**src/rtl/mmc1_sync_mapper_if.sv**
```systemverilog
// Cartridge-edge bus bundle for the MMC1 sync mapper: CPU/PPU inputs and ROM/RAM selects.
// master = console/edge side driving the bus, slave = mapper core.
interface mmc1_sync_mapper_if;
    logic       cpu_m2;
    logic       cpu_a13;
    logic       cpu_a14;
    logic       n_cpu_romsel;
    logic       n_cpu_rw;
    logic       cpu_d0;
    logic       cpu_d7;
    logic       ppu_a12;
    logic       ppu_a11;
    logic       ppu_a10;
    logic [4:0] prg_a;
    logic [4:0] chr_a;
    logic       ciram_a10;
    logic       n_prg_ce;
    logic       n_wram_ce;

    modport master (
        output cpu_m2, cpu_a13, cpu_a14, n_cpu_romsel, n_cpu_rw, cpu_d0, cpu_d7,
        output ppu_a12, ppu_a11, ppu_a10,
        input  prg_a, chr_a, ciram_a10, n_prg_ce, n_wram_ce
    );

    modport slave (
        input  cpu_m2, cpu_a13, cpu_a14, n_cpu_romsel, n_cpu_rw, cpu_d0, cpu_d7,
        input  ppu_a12, ppu_a11, ppu_a10,
        output prg_a, chr_a, ciram_a10, n_prg_ce, n_wram_ce
    );
endinterface

```
**src/rtl/mmc1_sync_mapper.sv**
```systemverilog
// MMC1-class mapper clocked by a fast system clock: synchronises the CPU bus, commits serial
// writes on the M2 falling edge, filters back-to-back (RMW) writes and supports SUROM paging.
module mmc1_sync_mapper #(
    parameter int unsigned SYNC_STAGES  = 2,
    parameter bit          WRITE_FILTER = 1'b1,
    parameter bit          SUROM_EN     = 1'b1
) (
    input  logic             i_clk,
    input  logic             i_rst,
    mmc1_sync_mapper_if.slave io_bus
);

    // Captured bus fields: {nROMSEL, nRW, A13, A14, D0, D7}
    localparam int unsigned BitRomselN = 5;
    localparam int unsigned BitRwN     = 4;
    localparam int unsigned BitA13     = 3;
    localparam int unsigned BitA14     = 2;
    localparam int unsigned BitD0      = 1;
    localparam int unsigned BitD7      = 0;

    logic [SYNC_STAGES-1:0] r_m2_sync;
    logic [5:0]             r_bus_sync [SYNC_STAGES];
    logic                   r_m2_prev;
    logic [5:0]             r_cap;
    logic                   r_prev_wr;
    logic [4:0]             r_load;
    logic [4:0]             r_control;
    logic [4:0]             r_chr_b0;
    logic [4:0]             r_chr_b1;
    logic [4:0]             r_prg_b;

    logic       w_m2_s;
    logic [5:0] w_bus_raw;
    logic [5:0] w_bus_s;
    logic       w_end;
    logic       w_wr;
    logic       w_filtered;
    logic [4:0] w_shift;
    logic [3:0] w_prg_lo;
    logic       w_prg_hi;

    assign w_bus_raw = {io_bus.n_cpu_romsel, io_bus.n_cpu_rw, io_bus.cpu_a13,
                        io_bus.cpu_a14, io_bus.cpu_d0, io_bus.cpu_d7};

    assign w_m2_s     = r_m2_sync[SYNC_STAGES-1];
    assign w_bus_s    = r_bus_sync[SYNC_STAGES-1];
    assign w_end      = r_m2_prev & ~w_m2_s;
    assign w_wr       = w_end & ~r_cap[BitRomselN] & ~r_cap[BitRwN];
    assign w_filtered = WRITE_FILTER & r_prev_wr;
    assign w_shift    = {r_cap[BitD0], r_load[4:1]};

    always_ff @(posedge i_clk or posedge i_rst) begin
        if (i_rst) begin
            r_m2_sync <= '0;
            for (int i = 0; i < int'(SYNC_STAGES); i++) begin
                r_bus_sync[i] <= '0;
            end
            r_m2_prev <= 1'b0;
            r_cap     <= '0;
            r_prev_wr <= 1'b0;
            r_load    <= 5'b10000;
            r_control <= 5'b01100;
            r_chr_b0  <= '0;
            r_chr_b1  <= '0;
            r_prg_b   <= '0;
        end else begin
            // M2 and the bus fields share one chain depth so they stay cycle-aligned
            r_m2_sync[0]  <= io_bus.cpu_m2;
            r_bus_sync[0] <= w_bus_raw;
            for (int i = 1; i < int'(SYNC_STAGES); i++) begin
                r_m2_sync[i]  <= r_m2_sync[i-1];
                r_bus_sync[i] <= r_bus_sync[i-1];
            end
            r_m2_prev <= w_m2_s;
            if (w_m2_s) begin
                r_cap <= w_bus_s;
            end
            if (w_end) begin
                r_prev_wr <= w_wr;
            end
            if (w_wr) begin
                if (r_cap[BitD7]) begin
                    r_load    <= 5'b10000;
                    r_control <= r_control | 5'b01100;
                end else if (!w_filtered) begin
                    if (!r_load[0]) begin
                        r_load <= w_shift;
                    end else begin
                        unique case ({r_cap[BitA14], r_cap[BitA13]})
                            2'b00:   r_control <= w_shift;
                            2'b01:   r_chr_b0  <= w_shift;
                            2'b10:   r_chr_b1  <= w_shift;
                            default: r_prg_b   <= w_shift;
                        endcase
                        r_load <= 5'b10000;
                    end
                end
            end
        end
    end

    always_comb begin
        w_prg_lo = '0;
        unique case (r_control[3:2])
            2'b00, 2'b01: w_prg_lo = {r_prg_b[3:1], io_bus.cpu_a14};
            2'b10:        w_prg_lo = io_bus.cpu_a14 ? r_prg_b[3:0] : 4'b0000;
            default:      w_prg_lo = io_bus.cpu_a14 ? 4'b1111 : r_prg_b[3:0];
        endcase
    end

    assign w_prg_hi     = SUROM_EN ? r_chr_b0[4] : 1'b0;
    assign io_bus.prg_a = {w_prg_hi, w_prg_lo};

    assign io_bus.chr_a = r_control[4] ? (io_bus.ppu_a12 ? r_chr_b1 : r_chr_b0)
                                       : {r_chr_b0[4:1], io_bus.ppu_a12};

    always_comb begin
        io_bus.ciram_a10 = 1'b0;
        unique case (r_control[1:0])
            2'b00:   io_bus.ciram_a10 = 1'b0;
            2'b01:   io_bus.ciram_a10 = 1'b1;
            2'b10:   io_bus.ciram_a10 = io_bus.ppu_a10;
            default: io_bus.ciram_a10 = io_bus.ppu_a11;
        endcase
    end

    // Chip enables come straight from the raw bus so ROM/RAM timing is not delayed
    assign io_bus.n_prg_ce  = io_bus.n_cpu_romsel | ~io_bus.n_cpu_rw;
    assign io_bus.n_wram_ce = ~(io_bus.cpu_m2 & io_bus.n_cpu_romsel & io_bus.cpu_a14 &
                                io_bus.cpu_a13 & ~r_prg_b[4]);

endmodule
```
**src/flat_wrapper.sv**
```systemverilog
// flat-port wrapper written by rule: the top's interface ports become plain ports
module mmc1_sync_mapper_flat 
#(
    parameter int unsigned SYNC_STAGES  = 2,
    parameter bit          WRITE_FILTER = 1'b1,
    parameter bit          SUROM_EN     = 1'b1
)
  (i_clk, i_rst, io_bus_cpu_m2, io_bus_cpu_a13, io_bus_cpu_a14, io_bus_n_cpu_romsel, io_bus_n_cpu_rw, io_bus_cpu_d0, io_bus_cpu_d7, io_bus_ppu_a12, io_bus_ppu_a11, io_bus_ppu_a10, io_bus_prg_a, io_bus_chr_a, io_bus_ciram_a10, io_bus_n_prg_ce, io_bus_n_wram_ce);
  mmc1_sync_mapper_if io_bus_i ();
  input  logic i_clk;
  input  logic i_rst;
  input wire logic [$bits(io_bus_i.cpu_m2)-1:0] io_bus_cpu_m2;
  input wire logic [$bits(io_bus_i.cpu_a13)-1:0] io_bus_cpu_a13;
  input wire logic [$bits(io_bus_i.cpu_a14)-1:0] io_bus_cpu_a14;
  input wire logic [$bits(io_bus_i.n_cpu_romsel)-1:0] io_bus_n_cpu_romsel;
  input wire logic [$bits(io_bus_i.n_cpu_rw)-1:0] io_bus_n_cpu_rw;
  input wire logic [$bits(io_bus_i.cpu_d0)-1:0] io_bus_cpu_d0;
  input wire logic [$bits(io_bus_i.cpu_d7)-1:0] io_bus_cpu_d7;
  input wire logic [$bits(io_bus_i.ppu_a12)-1:0] io_bus_ppu_a12;
  input wire logic [$bits(io_bus_i.ppu_a11)-1:0] io_bus_ppu_a11;
  input wire logic [$bits(io_bus_i.ppu_a10)-1:0] io_bus_ppu_a10;
  output wire logic [$bits(io_bus_i.prg_a)-1:0] io_bus_prg_a;
  output wire logic [$bits(io_bus_i.chr_a)-1:0] io_bus_chr_a;
  output wire logic [$bits(io_bus_i.ciram_a10)-1:0] io_bus_ciram_a10;
  output wire logic [$bits(io_bus_i.n_prg_ce)-1:0] io_bus_n_prg_ce;
  output wire logic [$bits(io_bus_i.n_wram_ce)-1:0] io_bus_n_wram_ce;
  assign io_bus_i.cpu_m2 = io_bus_cpu_m2;
  assign io_bus_i.cpu_a13 = io_bus_cpu_a13;
  assign io_bus_i.cpu_a14 = io_bus_cpu_a14;
  assign io_bus_i.n_cpu_romsel = io_bus_n_cpu_romsel;
  assign io_bus_i.n_cpu_rw = io_bus_n_cpu_rw;
  assign io_bus_i.cpu_d0 = io_bus_cpu_d0;
  assign io_bus_i.cpu_d7 = io_bus_cpu_d7;
  assign io_bus_i.ppu_a12 = io_bus_ppu_a12;
  assign io_bus_i.ppu_a11 = io_bus_ppu_a11;
  assign io_bus_i.ppu_a10 = io_bus_ppu_a10;
  assign io_bus_prg_a = io_bus_i.prg_a;
  assign io_bus_chr_a = io_bus_i.chr_a;
  assign io_bus_ciram_a10 = io_bus_i.ciram_a10;
  assign io_bus_n_prg_ce = io_bus_i.n_prg_ce;
  assign io_bus_n_wram_ce = io_bus_i.n_wram_ce;
  mmc1_sync_mapper #(.SYNC_STAGES(SYNC_STAGES), .WRITE_FILTER(WRITE_FILTER), .SUROM_EN(SUROM_EN)) u_core (.i_clk(i_clk), .i_rst(i_rst), .io_bus(io_bus_i));
endmodule
```
**config.mk**
```make
export PLATFORM = asap7
export DESIGN_NAME = mmc1_sync_mapper_flat
export DESIGN_NICKNAME = d
export VERILOG_FILES = /design/src/rtl/mmc1_sync_mapper_if.sv /design/src/rtl/mmc1_sync_mapper.sv /design/src/flat_wrapper.sv
export SDC_FILE = /design/constraint.sdc
export NUM_CORES = 1
export LEC_CHECK = 0
export BUFFER_PORTS_ARGS = -buffer_cell BUFx3_ASAP7_75t_R
export CAP_MARGIN = 20
export CORE_UTILIZATION = 55
export CORNER = WC
export CTS_BUF_LIST = BUFx8_ASAP7_75t_R
export DETAILED_ROUTE_END_ITERATION = 8
export PLACE_DENSITY = 0.77
export SYNTH_ARGS = -nofsm -noshare
export SYNTH_HDL_FRONTEND = slang
export SYNTH_SLANG_ARGS = --single-unit
```
**constraint.sdc**
```tcl
# times in ps, capacitances in fF
create_clock -name i_clk -period 1000 [get_ports i_clk]
set_clock_uncertainty 5 [all_clocks]
set_input_delay 50 -clock i_clk [delete_from_list [all_inputs] [get_ports i_clk]]
set_output_delay 50 -clock i_clk [all_outputs]
set_load 10 [all_outputs]
```
==> summary.txt, run 1 <==
Routing
  • WL per Instance: about 1.5 microns
  • Drt via density: slightly above 6
  • Final ANT Viol Nets: 0
  • First-pass detailed-route iteration total: 3
  • Top sig layer: M5
  • WL M3: 272 microns
  • Total length of routed M4 wires: a little over 40 microns
  • Initial DRC Count: 54
  • Via count: 2055
  • DRC violations left: 0
  • WL M2: 181 microns
  • Routed wire length: approximately 510 microns

Floorplan
  • Die width: between 9 and 10 microns
  • Core area: between 50 and 60 sq um
  • # IOs: 25
  • Die Y: about 9.5 microns
  • Initial core utilization: 0.569
  • Die ar.: 90.2 sq um
  • Row Count: 27

Hold path
  • HP Class: in2reg
  • WHS Path Cells: 2
  • Worst Hold End: u_core.r_bus_sync[10]
  • Hold Crit Start: io_bus_n_cpu_rw

Synthesis
  • Post-Syn Area per Cell: 0.159 sq um
  • Synthesized instance count: between 150 and 200
  • Seq cells post-synth: 47
  • Cell Area, Synth: approximately 30 sq um
  • Sequential element share of the synthesized area: 0.576
  • Synth warnings: 1
  • Distinct cells, synth: 21

Critical path
  • CP top delay family: simple AND/OR/NAND/NOR gates
  • CP max-delay cell: OR5x1
  • Launch point of the worst reg-to-reg path: u_core.r_m2_sync[1]
  • Setup CP Type: reg2reg
  • Setup crit end kind: flop
  • Crit Path Max Fanout: 12
  • Req. time, crit path: approximately 1000 ps
  • Reg2Reg Depth: 4
  • Buffers and inverters on the worst path: 1
  • Slowest stage delay, CP: 130 ps
  • Critical path, cell by cell: INVx1 -> OR5x1 -> NOR2x1 -> OA21x2
  • Worst Setup Start Kind: flop
  • Worst R2R Setup Slack: 530 ps
  • RR Endpoint: u_core.r_chr_b1[2]
  • Critical path data arrival time: 504 ps

Timing
  • FMAX: about 2100 MHz
  • # setup viols final: 0
  • Relative slew slack: 0.376
  • Final period util: 0.470
  • PnR worst setup slack: 530 ps
  • Fin crit period: between 400 and 500 ps
  • Slew @ Worst Pin: 200 ps
  • Hold_ws: about 3.3 ps
  • Max-slew violations: 0
  • RSZ-0062 raised after global routing: false
  • Setup tns final: 0 ps
  • Hold Fails Final Rpt: 0

Clock tree
  • Worst-path clk slew: ~25 ps
  • TritonCTS clock tree: done
  • Clk sinks: 47
  • CTS resizes: 0
  • Clk buf depth: 2
  • H-Tree Depth: 2
  • CTS root buf: BUFx8
  • Worst skew pair latency: 68 ps
  • CTS buffer count: 5

Job
  • Max cap viols: 0

Global routing
  • Gr usage total: 0.0732
  • Vias in the first global route: roughly 1800
  • Largest net degree at the start of global routing: 31
  • First-pass GRT wire length: 829 microns
  • Total grt overflow: 0

Placed design
  • GP Congestion: 0.561
  • Area after DPL: ~36 sq um
  • Place WS: roughly 530 ps
  • Dpl hpwl: a little under 400 microns
  • PortBufs: 24

Finish
  • Ant. Diodes: 0
  • Fillers: ~280
  • Post-route cell area: approximately 38 sq um
  • Syn-to-layout area delta: 23.4%
  • Layout cell share with drive strength beyond 1: 0.270
  • Register Area: approximately 18 sq um
  • Area of the multi-input gates: 11.2 sq um
  • Most frequent cells in the layout: DFFASRHQNx1, TIEHIx1, INVx1, OA21x2, BUFx3
  • Nets: a little under 300

Power and ir drop
  • Peak VDD IR: about 0.8 mV
  • Internal power: ~55 uW
  • Clock share of power: 0.356
  • LEAKAGE: between 300 and 400 nW
  • Sw frac: 0.319
  • Pwr Density: approximately 2100 nW/um^2
  • Seq pwr share: 0.453
  • Combinational Power Share: 0.191
  • Switching power: roughly 26 uW

Outcome
  • Outcome: finished, final reports clean
## worst register-to-register path, stage delays in order, from the launching register on
cell         delay (ps)
DFFASRHQNx1         112
INVx1                76
OR5x1               130
NOR2x1               68
OA21x2               50
## worst max-delay path by stage
stage,startpoint,endpoint,slack [ps],cells past startpoint
floorplan,u_core.r_load[0],u_core.r_chr_b0[4],623,4
global placement,u_core.r_m2_sync[1],u_core.r_chr_b1[2],536,4
detailed placement,u_core.r_m2_sync[1],u_core.r_chr_b1[2],533,4
CTS,u_core.r_m2_sync[1],u_core.r_chr_b1[2],530,4
global route,u_core.r_m2_sync[1],u_core.r_chr_b1[2],509,4
finish,u_core.r_m2_sync[1],u_core.r_chr_b1[2],530,4
## flip-flops by register name (all words and copies together) (netlist names)
register           flops
u_core.r_chr_b0        5
u_core.w_bus_s         6
u_core.r_bus_sync      6
u_core.r_m2_prev       1
u_core.r_chr_b1        5
u_core.r_control       5
u_core.r_prev_wr       1
u_core.r_prg_b         5
u_core.r_load          5
u_core.r_cap           6
u_core.r_m2_sync       2
## per-stage QoR
step	total power [mW]	instances	util
after detailed placement	0.0527	313	0.666
after CTS	0.0817	328	0.697
after global routing	0.0841	332	0.702
after floorplan	0.0495	241	-
final	0.0818	332	0.702
after global placement	0.0525	313	0.666
## cells in the mapped netlist, drive strengths merged
cell / number / share of area
OR5: 4 / 0.016
OA21: 25 / 0.083
AND5: 9 / 0.034
NOR2: 4 / 0.011
AOI21: 21 / 0.079
AND3: 4 / 0.011
TIEHI: 1 / 0.0014
DFFASRHQN: 47 / 0.58
AND4: 1 / 0.0033
INV: 31 / 0.044
AND2: 2 / 0.0057
OR2: 1 / 0.0057
NAND2: 16 / 0.045
OAI21: 4 / 0.015
OR3: 6 / 0.017
AO21: 10 / 0.028
OR4: 1 / 0.0033
BUF: 7 / 0.017
OA211: 1 / 0.0038
## power groups by stage
stage | sequential [mW] | clock, mW | combinational [mW]
5_1_grt | 0.0373 | 0.0305 | 0.0163
3_5_place_dp | 0.0378 | 0 | 0.0149
3_3_place_gp | 0.0377 | 0 | 0.0148
2_1_floorplan | 0.0363 | 0 | 0.0131
4_1_cts | 0.0371 | 0.0293 | 0.0153
6_report | 0.0371 | 0.0291 | 0.0156
## what timing repair did
item,4_1_cts,5_1_grt
setup buffers,0,0
hold buffers,8,4
endpoints found under the hold margin,8,4
## final cells by class
cell class / instances / area share
inverter: 31 / 0.0359
tie: 47 / 0.0539
clock inverter: 1 / 0.00153
multi-input combinational: 109 / 0.293
tap: 54 / 0.0413
timing repair buffer: 37 / 0.0799
clock buffer: 6 / 0.0275
sequential: 47 / 0.467
## routing by layer
metal,global-route usage,up-vias
M1,-,778
M2,0.158,1146
M3,0.154,112
M4,0.0253,19
M5,0.0197,0
M6,0,0
M7,0,-
## cells by family (layout without fill, tap and decap cells)
group / after synthesis / after routing / share of synthesized area
AOI/OAI and AO/OA: 61 / 61 / 0.209
buffers and inverters: 38 / 75 / 0.0608
DFF: 47 / 47 / 0.576
other: 1 / 47 / 0.00142
and+or+nand+nor: 48 / 48 / 0.152
(Power assumes the default switching activity.)
==> inputs of run 2 (changes only) <==
--- a/config.mk
+++ b/config.mk
@@ -5,6 +5,7 @@
 export SDC_FILE = /design/constraint.sdc
 export NUM_CORES = 1
 export LEC_CHECK = 0
+export ABC_AREA = 1
 export BUFFER_PORTS_ARGS = -buffer_cell BUFx3_ASAP7_75t_R
 export CAP_MARGIN = 20
 export CORE_UTILIZATION = 55
==> constraint.sdc (replaced) <==
# times in ps, capacitances in fF
create_clock -name i_clk -period 490 [get_ports i_clk]
set_clock_uncertainty 5 [all_clocks]
set_input_delay 24.5 -clock i_clk [delete_from_list [all_inputs] [get_ports i_clk]]
set_output_delay 24.5 -clock i_clk [all_outputs]
set_load 10 [all_outputs]
==> run 2 against run 1 <==
Net effect:
- sequential power is 110% higher
- combinational power increased by 140%
- first-iteration DRC count down 11%
- critical path depth up 1
- clock-buffer cell count decreased by 1
- synthesized cell count increased by 8.7%
- die area rose by 4.7%
- wire length rose by 2.2%
- synthesized area grew 6.0%
- largest cell class unchanged
- clock power grew 110%
==> summary.txt, run 2 <==
Routing
  • Routed wire length: between 500 and 600 microns
  • WL per Instance: 1.44 microns
  • Via count: roughly 2100
  • Final ANT Viol Nets: 0
  • DRC violations left: 0
  • Initial DRC Count: 48
  • First-pass detailed-route iteration total: 3
  • Drt via density: about 5.8

Synthesis
  • Cell Area, Synth: about 33 sq um
  • Ys flop type: DFFASRHQNx1
  • Synthesized instance count: ~210
  • Synth top cells by count: DFFASRHQNx1, INVx1, OAI21x1
  • Synth warnings: 1
  • Synth async-reset ratio: 1.00
  • Synth top area share: 0.544
  • Area contributors post-synth: DFFASRHQNx1, OAI21x1, AO21x1, INVx1, NAND2x1
  • Cell taking the most area after synthesis: DFFASRHQNx1
  • Distinct cells, synth: 25
  • Seq cells post-synth: 47
  • Post-Syn Area per Cell: approximately 0.15 sq um
  • Sequential element share of the synthesized area: 0.544
  • Most common cell in the netlist: DFFASRHQNx1

Floorplan
  • Core area: roughly 58 sq um
  • # IOs: 25
  • Die Y: 9.72 microns
  • Die width: roughly 9.7 microns
  • Row Count: 28
  • Initial core utilization: 0.565
  • Die ar.: 94.4 sq um

Global routing
  • First-pass GRT wire length: between 800 and 900 microns
  • Most used routing layer: M2
  • Largest net degree at the start of global routing: 32
  • Total grt overflow: 0
  • Routing usage on M3: 0.150
  • Gr usage total: 0.0722
  • Vias in the first global route: approximately 1900
  • M2 Use GR: 0.152
  • M4 GRT Util: 0.0228

Timing
  • FMAX: roughly 2500 MHz
  • Fin crit period: 402 ps
  • Hold_ws: 2.01 ps
  • RSZ-0062 raised after global routing: false
  • Relative slew slack: 0.329
  • Slew @ Worst Pin: 215 ps
  • Max-slew violations: 0
  • Final period util: 0.820
  • Setup tns final: 0 ps
  • # setup viols final: 0
  • Hold Fails Final Rpt: 0

Critical path
  • CP max-delay cell: DFFASRHQNx1
  • Critical path, cell by cell: NOR2x1 -> INVx1 -> NOR2x1 -> AO21x1 -> BUFx3
  • Setup CP Type: reg2out
  • Req. time, crit path: between 400 and 500 ps
  • Slowest stage delay, CP: 99 ps
  • Worst Setup Start Kind: flop
  • Critical path data arrival time: 372 ps
  • CP most frequent cell: NOR2x1
  • Setup crit end kind: output pin
  • Crit Path Max Fanout: 8

Clock tree
  • Clk sinks: 47
  • TritonCTS clock tree: done
  • Clk buf depth: 2
  • Worst skew pair latency: 71 ps
  • H-Tree Depth: 2
  • Worst-path clk slew: 29 ps
  • CTS root buf: BUFx8
  • Post-CTS Setup Bufs: 0
  • CTS buffer count: 5

Finish
  • Syn-to-layout area delta: 23.8%
  • Ant. Diodes: 0
  • Final core utilization: 0.699
  • Fillers: 300
  • Register Area: ~18 sq um
  • Most frequent cells in the layout: DFFASRHQNx1, TIEHIx1, INVx1, BUFx3, OAI21x1
  • Layout cell share with drive strength beyond 1: 0.256
  • Area of the multi-input gates: 12.4 sq um
  • Nets: between 300 and 400
  • Post-route cell area: approximately 40 sq um

Power and ir drop
  • Peak VDD IR: approximately 1.4 mV
  • LEAKAGE: about 400 nW
  • Design Power: 175 uW
  • Pwr Density: between 4000 and 5000 nW/um^2

Placed design
  • Dpl hpwl: about 380 microns
  • GP Congestion: between 0.5 and 0.6
  • PortBufs: 24
  • Area after DPL: ~38 sq um

Hold path
  • HP Class: in2reg

Outcome
  • Outcome: finished, final reports clean

Job
  • Max cap viols: 0
==> run 2: per-stage QoR <==
stage	setup slack [ps]	std cells
final	88.1	361
after detailed placement	128	333
after global routing	70.0	361
after CTS	85.5	361
after global placement	133	333
after floorplan	154	258
==> run 2: layout make-up <==
type / count / share of cell area
flip-flops and latches: 47 / 0.439
clock buffers: 5 / 0.0216
inverters: 38 / 0.0421
well taps: 56 / 0.0403
repair buffers: 47 / 0.0935
multi-input cells: 118 / 0.305
tie cells: 47 / 0.0507
clock inverters: 3 / 0.00719
==> run 2: cells by family (layout without fill, tap and decap cells) <==
family | after synthesis | in the layout | share of synthesized area
adder cells (fa/ha/maj) | 1 | 1 | 0.00401
buffers and inverters | 46 | 93 | 0.0770
AND/OR/NAND/NOR | 62 | 62 | 0.197
other | 1 | 47 | 0.00134
AO/OA/AOI/OAI | 55 | 55 | 0.177
flip-flops | 47 | 47 | 0.544
==> run 2: worst paths after layout <==
kind	to	cells after the start	from	slack (ps)
max	io_bus_chr_a[4]	5	u_core.r_control[4]	88
min	u_core.r_bus_sync[11]	3	io_bus_n_cpu_romsel	2
max reg2reg	u_core.r_prg_b[4]	5	u_core.r_cap[0]	120
min reg2reg	u_core.w_bus_s[0]	1	u_core.r_bus_sync[6]	61
max in group asynchronous	u_core.r_chr_b0[4]	4	i_rst	322
min in group asynchronous	u_core.r_load[1]	3	i_rst	21
==> run 2: report_power, final <==
part           internal, mW  switching (mW)  total, mW
clock                0.0302          0.0312     0.0614
combinational        0.0133          0.0234     0.0369
sequential           0.0691         0.00768     0.0769
total                 0.113          0.0623      0.175
==> run 2: timing repair <==
item	CTS	global route
setup endpoints to repair	0	0
hold buffers	20	0
gates resized for setup	0	0
endpoints found under the hold margin	28	0
==> run 2: critical path, delay by kind of cell, from the launching register on <==
kind / cells / cell delay, ps
AOI/OAI and AO/OA: 1 / 36
buffers and inverters: 2 / 102
DFF: 1 / 99
and+or+nand+nor: 2 / 64
==> run 2: layer usage <==
layer | wire length (microns) | part of all wire
M7 | 0 | 0
M6 | 0 | 0
M5 | 19 | 0.037
M4 | 37 | 0.071
M3 | 275 | 0.53
M2 | 187 | 0.36
==> inputs of run 3 (changes only) <==
==> constraint.sdc (replaced) <==
# times in ps, capacitances in fF
create_clock -name i_clk -period 380 [get_ports i_clk]
set_clock_uncertainty 5 [all_clocks]
set_input_delay 19 -clock i_clk [delete_from_list [all_inputs] [get_ports i_clk]]
set_output_delay 19 -clock i_clk [all_outputs]
set_load 10 [all_outputs]
==> run 3 against run 2 <==
Net effect:
- clock-buffer cell count unchanged
- sequential power up 28%
- final cell count up 1.4%
- power is 31% higher
- largest power group unchanged
- hold slack worse by 3.7 ps
- setup slack worse by 79 ps
- core utilization rose by 0.78 points
- non-clock buffer count grew 5
- critical path type unchanged
- global-route usage rose by 0.45 points
- sequential cell count unchanged
- highest routed layer unchanged
- sequential share of layout area down 0.48 points
- first-iteration DRC count down 67%
- the run now ends with hold timing unresolved
==> summary.txt, run 3 (synthesized netlist as in run 2, its figures left out) <==
Critical path
  • Critical path data arrival time: around 350 ps
  • Crit Path Max Fanout: 3
  • Req. time, crit path: around 360 ps
  • Setup CP Type: reg2out
  • Worst Setup Start Kind: flop
  • Setup crit end kind: output pin

Floorplan
  • Die Y: between 9 and 10 microns
  • Die ar.: 94.4 sq um
  • Initial core utilization: 0.565
  • Row Count: 28
  • Die width: between 9 and 10 microns
  • Core area: between 50 and 60 sq um
  • # IOs: 25

Timing
  • FMAX: approximately 2700 MHz
  • RSZ-0062 raised after global routing: false
  • Final period util: 0.975
  • Hold_ws: -1.65 ps
  • Relative slew slack: 0.519
  • Slew @ Worst Pin: about 150 ps
  • Hold Fails Final Rpt: 2
  • # setup viols final: 0
  • Setup tns final: 0 ps
  • Fin crit period: 371 ps
  • Max-slew violations: 0
  • PnR worst setup slack: between 9 and 10 ps

Power and ir drop
  • Peak VDD IR: slightly below 2 mV
  • Design Power: roughly 230 uW
  • Pwr Density: roughly 5600 nW/um^2
  • LEAKAGE: a little under 400 nW

Routing
  • WL M2: between 150 and 200 microns
  • First-pass detailed-route iteration total: 2
  • Top sig layer: M5
  • Drt via density: between 5 and 6
  • Total length of routed M4 wires: around 40 microns
  • WL M3: between 200 and 300 microns
  • Routed wire length: 539 microns
  • WL per Instance: between 1 and 1.5 microns
  • Via count: between 2000 and 2500
  • Initial DRC Count: 16
  • DRC violations left: 0
  • Final ANT Viol Nets: 0

Finish
  • Final core utilization: 0.707
  • Ant. Diodes: 0
  • Nets: ~320
  • Post-route cell area: just over 40 sq um
  • Most frequent cells in the layout: DFFASRHQNx1, TIEHIx1, INVx1, BUFx2
  • Syn-to-layout area delta: 25.1%
  • Post-Layout Cell Count: 366
  • Layout cell share with drive strength beyond 1: 0.277

Clock tree
  • Worst skew pair latency: ~70 ps
  • CTS buffer count: 5
  • CTS root buf: BUFx8
  • Post-CTS Setup Bufs: 0
  • Worst-path clk slew: 27 ps
  • TritonCTS clock tree: done
  • H-Tree Depth: 2
  • Clk buf depth: 2
  • Clk sinks: between 40 and 50

Placed design
  • GP Congestion: between 0.5 and 0.6
  • Place WS: 37.6 ps
  • Area after DPL: ~38 sq um
  • PortBufs: 24
  • Placed Instances: approximately 340
  • Dpl hpwl: between 300 and 400 microns

Global routing
  • Total grt overflow: 0
  • Gr usage total: 0.0766
  • Largest net degree at the start of global routing: 28
  • Vias in the first global route: a little over 2000
  • First-pass GRT wire length: between 900 and 1000 microns

Outcome
  • Outcome: complete, but fails checks
  • Violated checks: hold timing

Hold path
  • HP Class: in2async

Job
  • Max cap viols: 0
[run 3: worst max-delay path, cell delays in order (launching register included)]
cell and delay [ps]:
DFFASRHQNx1 112, INVx2 32, AND3x1 51, OA21x2 37
BUFx3 44
[run 3: timing repair]
item | in CTS | in global routing
endpoints found under the setup margin | 7 | 7
pin swaps | 0 | 1
hold buffers | 21 | 0
endpoints found under the hold margin | 27 | 0
gates resized for setup | 2 | 2
gates cloned | 0 | 0
[run 3: final timing paths]
kind | from | endpoint | slack (ps) | cells after the start
min in group i_clk | io_bus_cpu_a14 | u_core.r_bus_sync[8] | 4 | 3
worst max register to register | u_core.r_m2_prev | u_core.r_load[2] | 34 | 6
worst max-delay path | u_core.r_control[3] | io_bus_prg_a[2] | 9 | 4
worst min-delay path | i_rst | u_core.r_control[1] | -2 | 3
max in group asynchronous | i_rst | u_core.r_prg_b[0] | 232 | 4
worst min register to register | u_core.r_bus_sync[9] | u_core.w_bus_s[3] | 63 | 1
[run 3: power by group]
group	leakage (nW)	internal [mW]	switching, mW
Combinational	273	0.0185	0.0324
Sequential	102	0.0891	0.00901
Clock	21.5	0.0389	0.0408
Total	396	0.147	0.0822
[run 3: routing by layer]
| metal | vias to the layer above | track usage |
|---|---|---|
| M1 | 812 | - |
| M3 | 107 | 0.169 |
| M4 | 19 | 0.0245 |
| M6 | 0 | 0 |
| M5 | 0 | 0.0229 |
| M7 | - | 0 |
| M2 | 1187 | 0.155 |
[run 3: area by class of cell]
type	count	area, sq um
timing repair buffer	52	4.18
multi-input combinational	118	12.4
tap	56	1.63
inverter	38	1.76
clock inverter	3	0.292
clock buffer	5	0.875
tie	47	2.06
fill	302	17.0
sequential	47	17.8
